## config.mk

```make
export PLATFORM = asap7
export DESIGN_NAME = wbck_port_arbiter
export DESIGN_NICKNAME = d
export VERILOG_FILES = /design/src/rtl/wbck_port_arbiter.sv
export SDC_FILE = /design/constraint.sdc
export NUM_CORES = 1
export LEC_CHECK = 0
export ABC_AREA = 1
export BUFFER_PORTS_ARGS = -buffer_cell BUFx2_ASAP7_75t_R
export CAP_MARGIN = 5
export CORE_AREA = 1 1 12.9 13.1
export CORNER = WC
export DETAILED_ROUTE_END_ITERATION = 12
export DIE_AREA = 0 0 13.9 14.1
export PLACE_DENSITY = 0.78
export SLEW_MARGIN = 20
export SYNTH_ARGS = -nofsm -noshare
export SYNTH_HDL_FRONTEND = slang
export SYNTH_SLANG_ARGS = --single-unit
```

## constraint.sdc

```tcl
# times in ps, capacitances in fF
create_clock -name clk -period 760 [get_ports clk]
set_clock_uncertainty 10 [all_clocks]
set_input_delay 76 -clock clk [delete_from_list [all_inputs] [get_ports clk]]
set_output_delay 76 -clock clk [all_outputs]
set_load 0.5 [all_outputs]
```

## src/rtl/wbck_port_arbiter.sv

```systemverilog
// Round-robin arbiter sharing the register-file write-back port among NREQ producers,
// feeding a one-entry registered output slot with full-throughput drain/refill.
module wbck_port_arbiter #(
  parameter int NREQ   = 3,
  parameter int XLEN   = 32,
  parameter int RIDX_W = 5
) (
  input  logic                   clk,
  input  logic                   rst_n,
  input  logic [NREQ-1:0]        req_valid,
  output logic [NREQ-1:0]        req_ready,
  input  logic [NREQ*RIDX_W-1:0] req_rdidx,
  input  logic [NREQ*XLEN-1:0]   req_data,
  output logic                   wb_valid,
  input  logic                   wb_ready,
  output logic [RIDX_W-1:0]      wb_rdidx,
  output logic [XLEN-1:0]        wb_data
);

  localparam int          PTR_W = (NREQ > 1) ? $clog2(NREQ) : 1;
  localparam int unsigned N     = NREQ;

  typedef enum logic {
    EMPTY = 1'b0,
    FULL  = 1'b1
  } slot_state_e;

  slot_state_e           state_q, state_d;
  logic [PTR_W-1:0]      rr_ptr;
  logic [PTR_W-1:0]      gnt_idx;
  logic                  gnt_found;
  logic                  can_load;
  logic                  load;
  logic [RIDX_W-1:0]     sel_rdidx;
  logic [XLEN-1:0]       sel_data;
  logic [RIDX_W-1:0]     rd_arr [NREQ];
  logic [XLEN-1:0]       dt_arr [NREQ];

  for (genvar i = 0; i < NREQ; i++) begin : g_unpack
    assign rd_arr[i] = req_rdidx[i*RIDX_W +: RIDX_W];
    assign dt_arr[i] = req_data[i*XLEN +: XLEN];
  end

  assign wb_valid = (state_q == FULL);
  assign can_load = (state_q == EMPTY) || wb_ready;

  // Search starts just after the last winner; the first valid hit stops the scan.
  always_comb begin : grant
    int unsigned      idx;
    logic [PTR_W-1:0] cand;
    idx       = 0;
    cand      = '0;
    req_ready = '0;
    gnt_found = 1'b0;
    gnt_idx   = '0;
    sel_rdidx = '0;
    sel_data  = '0;
    for (int unsigned off = 1; off <= N; off++) begin
      idx = 32'(rr_ptr) + off;
      if (idx >= N) idx = idx - N;
      cand = PTR_W'(idx);
      if (rst_n && can_load && !gnt_found && req_valid[cand]) begin
        gnt_found       = 1'b1;
        gnt_idx         = cand;
        req_ready[cand] = 1'b1;
        sel_rdidx       = rd_arr[cand];
        sel_data        = dt_arr[cand];
      end
    end
  end

  // An x0 destination completes the handshake but never occupies the slot.
  always_comb begin : next_state
    state_d = state_q;
    load    = gnt_found && (sel_rdidx != '0);
    if (load) begin
      state_d = FULL;
    end else if (state_q == FULL && wb_ready) begin
      state_d = EMPTY;
    end
  end

  always_ff @(posedge clk or negedge rst_n) begin
    if (!rst_n) begin
      state_q <= EMPTY;
    end else begin
      state_q <= state_d;
    end
  end

  always_ff @(posedge clk or negedge rst_n) begin
    if (!rst_n) begin
      rr_ptr   <= PTR_W'(NREQ - 1);
      wb_rdidx <= '0;
      wb_data  <= '0;
    end else begin
      if (gnt_found) rr_ptr <= gnt_idx;
      if (load) begin
        wb_rdidx <= sel_rdidx;
        wb_data  <= sel_data;
      end
    end
  end

endmodule

```

* Word-level counts from Yosys, hierarchy flattened
Index checks and enable logic that the tools add are counted.
** Operators by class
- Add/sub/neg operators :: 6
- Multipliers :: 0
- Divide/modulo/power cells :: 0
- $lt $le $gt $ge :: 12
- Equal/unequal tests :: 0
- Shift-type cells :: 0
- Muxes and demuxes :: 50
- Bitwise gates (word level) :: 6
- Reduce and logical (&&, ||, !) cells :: 16
** Operators by type and width (count)
- $mux 32 :: 9
- $bmux 32 s2 :: 3
- $mux 5 :: 9
- $bmux 5 s2 :: 3
- $mux 2 :: 6
- $logic_and 1x1->1 :: 11
- $mux 1 :: 11
- $ge 3x2->1 const B :: 3
- $ge 3x3->1 const B :: 3
- $lt 2x3->1 const B :: 3
- $mux 3 :: 3
- $not 2->3 :: 3
- $add 2x2->3 const B :: 2
- $bmux 1 s2 :: 3
- $demux 1 s2 :: 3
- $ge 2x1->1 const B :: 3
- $or 3x3->3 :: 2
- $sub 2x2->2 const B :: 3
- $reduce_bool 5->1 :: 1
- $add 2x1->3 const B :: 1
- $logic_not 1->1 :: 2
- $reduce_bool 2->1 :: 1
- $logic_or 1x1->1 :: 1
- $not 1->1 :: 1
** Storage, ports and cells
- Register bits after elaboration :: 40
- Bits in latches :: 0
- Memory bits (writable) :: 0
- ROM bits :: 0
- Input port bits :: 117
- Memories kept :: 0

* Depth between registers and ports, before layout
Gate-level depths: netlist of the first run.
- Word-level depth :: 18
- Mapped depth :: 14
- Depth with buffers taken out :: 12

* Worst setup path before layout of the first run
OpenSTA, ideal clock, no wires.
- Path kind :: reg2reg
- Start :: reg rr_ptr[1]
- End :: reg wb_data[10]
- Setup time :: 36.4 ps
- Data arrival time :: 595.4 ps
- Required time :: 713.6 ps
- Slack :: 118.2 ps
- Cell stages (with the launch flop) :: 14
- Path through :: DFFASRHQNx1 -> BUFx6f -> XOR2x2 -> NOR2x1 -> OAI21x1 -> NAND2x2 -> NOR2x2 -> INVx2 -> OAI21x1 -> INVx2 -> NAND2x2 -> BUFx6f -> OAI21x1 -> NAND2x1
** Between the ends
- Word-level cells in the longest chain between the ends :: 17
- Elaborated cells between the ends (all ways) :: 57
** Ends and longest elaborated chain
- start: declaration :: RTL line 29 : logic [PTR_W-1:0] rr_ptr;
- start signal: assignment :: RTL line 93 : rr_ptr <= PTR_W'(NREQ - 1);
- start signal: assignment :: RTL line 97 : if (gnt_found) rr_ptr <= gnt_idx;
- $add 2x1->3 :: RTL line 59 : idx = 32'(rr_ptr) + off;
- $ge 3x2->1 / $sub 2x2->2 (equally long branches) :: RTL line 60 : if (idx >= N) idx = idx - N;
- $mux 2 :: RTL line 60
- $bmux 1 s2 :: RTL line 62 : if (rst_n && can_load && !gnt_found && req_valid[cand]) begin
- $mux 1 (implied by the code) :: RTL line 62
- $logic_and 1x1->1 :: RTL line 62
- $mux 1 :: RTL line 62
- $logic_not 1->1 :: RTL line 62
- $logic_and 1x1->1 (2 in series) :: RTL line 62
- $mux 1 :: RTL line 62
- $logic_not 1->1 :: RTL line 62
- $logic_and 1x1->1 (2 in series) :: RTL line 62
- $mux 5 :: RTL line 62
- $reduce_bool 5->1 :: RTL line 75 : load = gnt_found && (sel_rdidx != '0);
- $logic_and 1x1->1 :: RTL line 75
- end signal: assignment :: RTL line 100 : wb_data <= sel_data;
- end: declaration :: RTL line 17 : output logic [XLEN-1:0] wb_data
Parallel ways exist; a longest one is shown, timed or not. The select of a mux whose other input is x is not followed.
A chain may end at the register's enable or synchronous reset.

* Final worst setup path of the first run
- Start :: reg rr_ptr[0]
- End :: out req_ready[0]
** Between the ends
- Word-level cells in the longest chain between the ends :: 15
- Elaborated cells between the ends (all ways) :: 47
** Ends and longest elaborated chain
- branches (longest 14 deep; another with $add 2x1->3)
- $mux 3 (*) :: RTL line 62
- end: declaration :: RTL line 11 : output logic [NREQ-1:0] req_ready,
Mark *: on every way between the ends. The select of a mux whose other input is x is not followed.

==> results of run 1 <==
[cells in the mapped netlist, drive strengths merged, types with 3 or more instances]
cell,count
OAI21,99
NAND2,86
NAND3,66
INV,65
BUF,41
DFFASRHQN,40
AOI21,28
NOR3,25
NOR2,24
AND3,21
AOI221,17
AOI22,10
AO21,8
AND2,6
AO22,3
OA21,3
OR3,3
[sequential cells by signal, indices dropped and copies added (netlist names)]
name and flops:
rr_ptr 2, wb_data 32, wb_rdidx 5, wb_valid 1
[critical path: stages, from the launching register on]
cell and delay (ps):
DFFASRHQNx1 117, XOR2x2 79, NOR2x1 32, INVx1 28
NAND2x1 44, INVx1 24, NAND2x1 46, OAI21x1 24
BUFx5 75, AO21x1 48, BUFx2 31
[path summary, 6_finish.rpt]
kind                               from           end  depth (start not counted)
hold / removal             req_data[71]    wb_data[7]                          5
setup / recovery              rr_ptr[0]  req_ready[0]                         10
min in group asynchronous         rst_n   wb_rdidx[0]                          2
hold reg to reg             wb_data[17]   wb_data[17]                          1
max in group asynchronous         rst_n     rr_ptr[1]                          2
setup reg to reg              rr_ptr[1]   wb_data[16]                         10
[routing by layer]
metal  track usage, %  vias to the layer above  wire, um
M4               2.51                      115       221
M3               23.2                      462       888
M6                  0                        0         0
M5               3.58                        0       101
M1                  -                     2213         -
M7                  0                        -         0
M2               25.3                     3121       575
[power by group through the flow]
stage | combinational [mW] | sequential (mW) | clock (mW)
after floorplan | 0.343 | 0.0687 | 0
after global placement | 0.386 | 0.0699 | 0
after detailed placement | 0.392 | 0.0702 | 0
after CTS | 0.393 | 0.0691 | 0.0305
after global routing | 0.413 | 0.0698 | 0.0321
final | 0.392 | 0.0690 | 0.0301
[cells by family after synthesis]
kind of cell	share of synthesized area (%)
compound gates	30.7
flops	21.4
xor+xnor	0.452
buf+inv	9.29
simple gates	38.1
other cells	0.0617
[what timing repair did]
action                     4_1_cts  5_1_grt
hold buffers                     0        0
setup buffers                    0        0
gates resized for setup          0        2
setup endpoints to repair        0        1
hold endpoints to repair         0        0
[through the flow]
step | cell area (um2) | total power, mW | setup WS, ps
detailed placement | 84.9 | 0.462 | 51.9
floorplan | 72.6 | 0.412 | 118
CTS | 85.7 | 0.492 | 20.3
global route | 85.7 | 0.514 | 8.13
finish | 85.7 | 0.491 | 32.8
global placement | 84.9 | 0.456 | 66.5
[layout make-up]
cell class                      count  area share, %
Tap cell                           88           2.99
Clock buffer                        7          0.918
Multi-Input combinational cell    405           57.4
Timing Repair Buffer              179           15.6
Sequential cell                    40           17.7
Tie cell                           40           2.04
Inverter                           65           3.40
==> metrics.cfg, run 1 <==
[cells_and_area]
seq_area_um2 = 15.2
multiInputGateArea_um2 = 49.2
fin_cells = 824
diodes = 0
final_common_cell = BUFx2
layout.nets = 853
syn2layout_area_growth_pct = 20.9
layout_common_cells = 170 x BUFx2, 99 x OAI21x1, 84 x NAND2x1
fillers = 726
finish.utilization_pct = 61.0
final_layout_size_suffix_gt1_share_pct = 28.1

[synthesis]
synthTopCellsByArea = DFFASRHQNx1 21%, OAI21x1 16%, NAND3x1 15%
synth_area_leader_cell = DFFASRHQNx1
syn_area_um2 = 70.9
ys_seq_area_share_pct = 21.4
ys_async_sr_fraction_pct = 100
synth.distinct_cells = 27
yosysWarnings = 1
syn_inst = 552
yosys_most_used_dff = DFFASRHQNx1
ys_ff_latch = 40
avgSynthCellArea_um2 = 0.128
synth_top_area_share_pct = 21.4

[routing]
ant_nets = 0
drc = 0
vias = 5911
drt_iter0_markers = 114
wirelength_mm = 1.79
wl_per_cell_um = 2.17
firstDrtPassIters = 4
via_per_inst = 7.17

[timing]
finalHoldViolations = 0
fin_crit_sh_pct = 95.7
setup_viol = 0
slew_headroom_pct = 20.3
tightest_slew_ps = 255
maxSlewViolCount = 0
tns_ps = 0
post-route-min-period_ps = 727
whs_ps = 24.8
clock.fmax_mhz = 1380
grt_setup_unrepaired = false

[die]
die_w_um = 13.9
initial_utilization_pct = 50.5
io_pins = 158
core_um2 = 140
rows = 44
die_area_um2 = 196
die_y_um = 14.1

[cts]
clock-root-buffer = BUFx4
cts_buffer_depth = 2
cts_buffers = 5
htreeDepth = 2
cts_tree = done
path_clk_slew_ps = 35
clkLatencyLatePin_ps = 81
clkSinkCount = 40

[placement]
dpl.cell_count = 817
finalWeightedCongestion = 0.568
hpwlAfterDp_mm = 1.40
numPortBuffers = 157

[global_routing]
grt_pass1_wl_mm = 2.84
first_global_vias = 5656
gr-usage-all-layers_pct = 11.3
grt_max_degree = 41
grt-ovfl-total = 0

[pwr]
leakagePower_nw = 817
p_int_mw = 0.205
p_seq_share_pct = 14.1
swShare_pct = 58.0
peakVddDrop_mv = 2.18
pwr-share-clk_pct = 6.1
combPwrFrac_pct = 79.8
p_sw_mw = 0.285
power_density_mw_per_mm2 = 5730

[worst_setup_path]
cp.required_ps = 674
crit_type = reg -> out
cp.arrival_ps = 641
start_kind = flop
r2r_setup_slack_ps = 46
end_kind = output pin
critPathMaxFanout = 33

[hold_path]
hold_class = in -> reg

[status]
outcome = complete, no violations

[run]
maxCapViolations = 0

(Power assumes the default switching activity.)
==> inputs of run 2 (changes only) <==
Settings changed: ABC_AREA 1 to 0, BUFFER_PORTS_ARGS -buffer_cell BUFx2_ASAP7_75t_R to -buffer_cell BUFx3_ASAP7_75t_R, CAP_MARGIN 5 to unset, CORE_AREA 1 1 12.9 13.1 to 1 1 10.5 10.7, DIE_AREA 0 0 13.9 14.1 to 0 0 11.5 11.7, PLACE_DENSITY 0.78 to 0.82.
==> metrics.cfg, run 2 <==
[synthesis]
syn_area_um2 = 43.0
synth_area_leader_cell = DFFASRHQNx1
yosysWarnings = 1
syn_inst = 320
yosys_most_used_dff = DFFASRHQNx1
synth.distinct_cells = 34
synth.most_common_cell = INVx1
avgSynthCellArea_um2 = 0.134
ys_ff_latch = 40
ys_async_sr_fraction_pct = 100
synth_common_cells = 50 x INVx1, 45 x AO21x1, 40 x DFFASRHQNx1
synthTopCellsByArea = DFFASRHQNx1 35%, AO222x2 13%, AO21x1 9.2%
ys_seq_area_share_pct = 35.3
synth_top_area_share_pct = 35.3

[timing]
fin_crit_sh_pct = 95.6
setup_viol = 0
maxSlewViolCount = 0
tightest_slew_ps = 225
slew_headroom_pct = 29.7
whs_ps = 10.2
layout_setup_ws_ps = 33.4
tns_ps = 0
post-route-min-period_ps = 727
clock.fmax_mhz = 1380
grt_setup_unrepaired = false
finalHoldViolations = 0

[worst_setup_path]
crit_type = reg -> out
ff2ff_path_depth = 9
r2r_setup_slack_ps = 56
end_kind = output pin
startpoint = rr_ptr[1]
cp-endpoint = req_ready[0]
cp.arrival_ps = 641
critPathMaxFanout = 33
start_kind = flop
cp.required_ps = 674
r2r_end = wb_data[30]
r2r-start = rr_ptr[1]

[cts]
clkLatencyLatePin_ps = 80
cts_tree = done
path_clk_slew_ps = 58
cts_setup_buffers = 0
cts_buffers = 5
htreeDepth = 2
cts_buffer_depth = 2
clkSinkCount = 40
clock-root-buffer = BUFx2

[die]
die_area_um2 = 135
core_um2 = 89.3
io_pins = 158
initial_utilization_pct = 48.1
rows = 35
die_y_um = 11.7
die_w_um = 11.5

[global_routing]
grt_util_m4_pct = 3.70
grt-ovfl-total = 0
grt_pass1_wl_mm = 1.87
grtUsagem3_pct = 19.8
grtUsagem2_pct = 24.8
grt_max_degree = 38
top_usage_layer = M2
gr-usage-all-layers_pct = 10.7
first_global_vias = 3722

[hold_path]
hold_class = in -> reg

[cells_and_area]
layout_common_cells = 163 x BUFx3, 50 x INVx1, 45 x AO21x1
final_layout_size_suffix_gt1_share_pct = 53.8
multiInputGateArea_um2 = 23.3
reg_top3 = wb_data: 32 flops, wb_rdidx: 5 flops, rr_ptr: 2 flops
final_common_cell = BUFx3
top_register = wb_data
syn2layout_area_growth_pct = 39.3
largest_reg_flops = 32
seq_area_um2 = 15.2
fillers = 509
diodes = 0
layout.nets = 625

[pwr]
peakVddDrop_mv = 3.77
finalPower_mw = 0.478
power_density_mw_per_mm2 = 7980
leakagePower_nw = 648

[routing]
drt_iter0_markers = 100
firstDrtPassIters = 4
wirelength_mm = 1.21
drc = 0
vias = 4079
ant_nets = 0
via_per_inst = 7.04
wl_per_cell_um = 2.09

[placement]
post-place-ws_ps = 66.5
numPortBuffers = 157
hpwlAfterDp_um = 942
finalWeightedCongestion = 0.538

[status]
outcome = complete, no violations

[run]
maxCapViolations = 0

-- run 2: cell count changes after synthesis, sizes merged, moves of 23 or more --
cell,previous run,this run
NOR2,24,1
NAND2,86,14
AO21,8,46
OA21,3,37
AO222,0,31
OAI21,99,7
NAND3,66,1
NOR3,25,0
-- run 2: timing repair --
item,in CTS,in global routing
setup endpoints to repair,0,1
hold buffers,1,1
hold endpoints to repair,15,2
resized for setup,0,1
-- run 2: worst min-delay path by stage --
stage,startpoint,end,slack (ps),cells after the start
CTS,rst_n,wb_data[21],0.6,2
detailed placement,wb_rdidx[0],wb_rdidx[0],73,1
floorplan,rst_n,rr_ptr[1],23,0
global route,req_data[40],wb_data[8],5,3
finish,req_data[40],wb_data[8],10,3
global placement,wb_rdidx[0],wb_rdidx[0],72,1
-- run 2: cell type report --
cell class / count / area share [%]
inverter: 50 / 3.65
timing repair buffer: 169 / 24.5
tie: 40 / 2.92
multi-input combinational: 202 / 38.9
tap: 70 / 3.41
clock inverter: 2 / 0.268
sequential: 40 / 25.3
clock buffer: 6 / 0.949
-- run 2: worst max-delay path, stage by stage, from the launching register on --
cell and delay [ps]:
DFFASRHQNx1 142, BUFx3 74, OA21x2 52, AO22x2 49, AND3x2 58, AO221x2 50
BUFx3 76, BUFx3 49
-- run 2: cell families after synthesis --
kind of cell	Yosys count	share of synthesized area (%)
AOI/OAI and AO/OA	157	44.4
buffers and inverters	77	10.4
and+or+nand+nor	43	9.19
DFF	40	35.3
xor gates and xnor gates	1	0.373
adders and majority gates	1	0.305
other	1	0.102
-- run 2: routing by layer --
layer,wire length [um],part of all wire [%],vias to the layer above
M4,177,15,84
M6,0,0,0
M7,0,0,-
M2,406,34,2100
M3,545,45,374
M5,82,6.8,0
M1,-,-,1521
-- run 2: metrics by stage --
step | cells | utilization, % | area, um2
finish | 579 | 67.1 | 59.9
global route | 579 | 67.1 | 59.9
CTS | 578 | 67.0 | 59.8
detailed placement | 569 | 66.1 | 59.0
global placement | 569 | 66.1 | 59.0
floorplan | 359 | - | 44.7
-- run 2: power breakdown --
group	switching, mW	internal, mW	leakage [nW]
sequential	0.00986	0.0909	93.3
clock	0.0168	0.0107	11.4
combinational	0.157	0.192	543
==> inputs of run 3 (changes only) <==
Settings changed: BUFFER_PORTS_ARGS -buffer_cell BUFx3_ASAP7_75t_R to -buffer_cell BUFx2_ASAP7_75t_R.
==> metrics.cfg, run 3 (synthesis results as in run 2) <==
[routing]
firstDrtPassIters = 4
wirelength_mm = 1.19
via_per_inst = 7.08
drt_iter0_markers = 112
ant_nets = 0
drc = 0
wl_per_cell_um = 2.03
vias = 4134

[timing]
tns_ps = 0
slew_headroom_pct = 30.8
clock.fmax_mhz = 1380
maxSlewViolCount = 0
fin_crit_sh_pct = 95.0
grt_setup_unrepaired = false
finalHoldViolations = 0
setup_viol = 0
tightest_slew_ps = 221
post-route-min-period_ps = 722

[cells_and_area]
top_register = wb_data
layout_common_cells = 172 x BUFx2, 50 x INVx1, 45 x AO21x1
final_common_cell = BUFx2
layout.nets = 630
finish.utilization_pct = 65.3
syn2layout_area_growth_pct = 35.7
diodes = 0
largest_reg_flops = 32
fin_cells = 584
reg_top3 = wb_data: 32 flops, wb_rdidx: 5 flops, rr_ptr: 2 flops
fin_area_um2 = 58.3
final_layout_size_suffix_gt1_share_pct = 54.3

[cts]
cts_buffers = 5
clkLatencyLatePin_ps = 79
clock-root-buffer = BUFx2
clkSinkCount = 40
cts_buffer_depth = 2
path_clk_slew_ps = 55
cts_tree = done
htreeDepth = 2

[pwr]
finalPower_mw = 0.467
peakVddDrop_mv = 3.26
power_density_mw_per_mm2 = 8010
leakagePower_nw = 583

[worst_setup_path]
cp.required_ps = 805
critPathMaxFanout = 37
crit_type = reg -> reg
cp_slowest_cell = DFFASRHQNx1
start_kind = flop
crit_family = compound AO/OA/AOI/OAI gates
cp.arrival_ps = 767
cpPeakStageDelay_ps = 137
crit_path_frequent_cell = AOI211x1
critical_path_buf_inv_count = 1
path_cells = BUFx6f, OA211x2, AOI211x1, AO221x2, AOI211x1, NAND2x2, OA21x2
end_kind = flop

[global_routing]
first_global_vias = 3861
gr-usage-all-layers_pct = 10.5
grt_max_degree = 38
grt-ovfl-total = 0
grt_pass1_wl_mm = 1.87

[placement]
placed_area_um2 = 56.8
numPortBuffers = 157
hpwlAfterDp_um = 921
dpl.cell_count = 570
finalWeightedCongestion = 0.549

[run]
maxCapViolations = 0

[die]
initial_utilization_pct = 48.1
io_pins = 158
die_y_um = 11.7
die_area_um2 = 135
rows = 35
core_um2 = 89.3
die_w_um = 11.5

[hold_path]
hold_class = in -> reg

[status]
outcome = complete, no violations

-- run 3: worst paths after layout --
path	from	end	slack, ps	cells after the start
hold / removal	wb_ready	wb_valid	16	3
hold reg to reg	wb_rdidx[0]	wb_rdidx[0]	72	1
setup / recovery	rr_ptr[0]	wb_data[10]	38	7
setup reg to reg	rr_ptr[0]	wb_data[10]	38	7
max in group asynchronous	rst_n	wb_rdidx[4]	570	5
min in group asynchronous	rst_n	wb_valid	26	3
-- run 3: area by class of cell --
| cell class | instances | area, um2 |
|---|---|---|
| Clock buffer | 7 | 0.642 |
| Clock inverter | 1 | 0.0729 |
| Fill cell | 510 | 31.0 |
| Inverter | 50 | 2.19 |
| Multi-Input combinational cell | 202 | 23.3 |
| Sequential cell | 40 | 15.2 |
| Tap cell | 70 | 2.04 |
| Tie cell | 40 | 1.75 |
| Timing Repair Buffer | 174 | 13.2 |
-- run 3: worst register-to-register path, stage by stage, from the launching register on --
cell	delay, ps
DFFASRHQNx1	137
BUFx6f	57
OA211x2	76
AOI211x1	63
AO221x2	100
AOI211x1	61
NAND2x2	119
OA21x2	76
-- run 3: repair_timing --
item / 4_1_cts / 5_1_grt
endpoints found under the hold margin: 5 / 4
resized for setup: 0 / 1
endpoints found under the setup margin: 1 / 1
setup buffers: 2 / 0
hold buffers: 1 / 1
-- run 3: power breakdown --
part	leakage (nW)	internal [mW]	total (mW)	switching [mW]
Combinational	479	0.184	0.340	0.155
Clock	11.0	0.0110	0.0269	0.0159
Sequential	93.3	0.0908	0.100	0.00938
-- run 3: layer usage --
metal	vias up	wire length, um	track usage (%)
M1	1531	-	-
M2	2178	393	24.1
M3	335	536	20.3
M4	88	172	3.41
M5	2	85	4.09
M6	0	0	0
M7	-	0	0
-- run 3: metrics by stage --
step / worst slack [ps] / hold WS [ps]
after floorplan: 109 / 23.2
after global placement: 50.2 / 72.8
after detailed placement: 35.2 / 73.5
after CTS: 15.7 / 1.32
after global routing: 11.7 / 11.2
final: 37.9 / 16.0
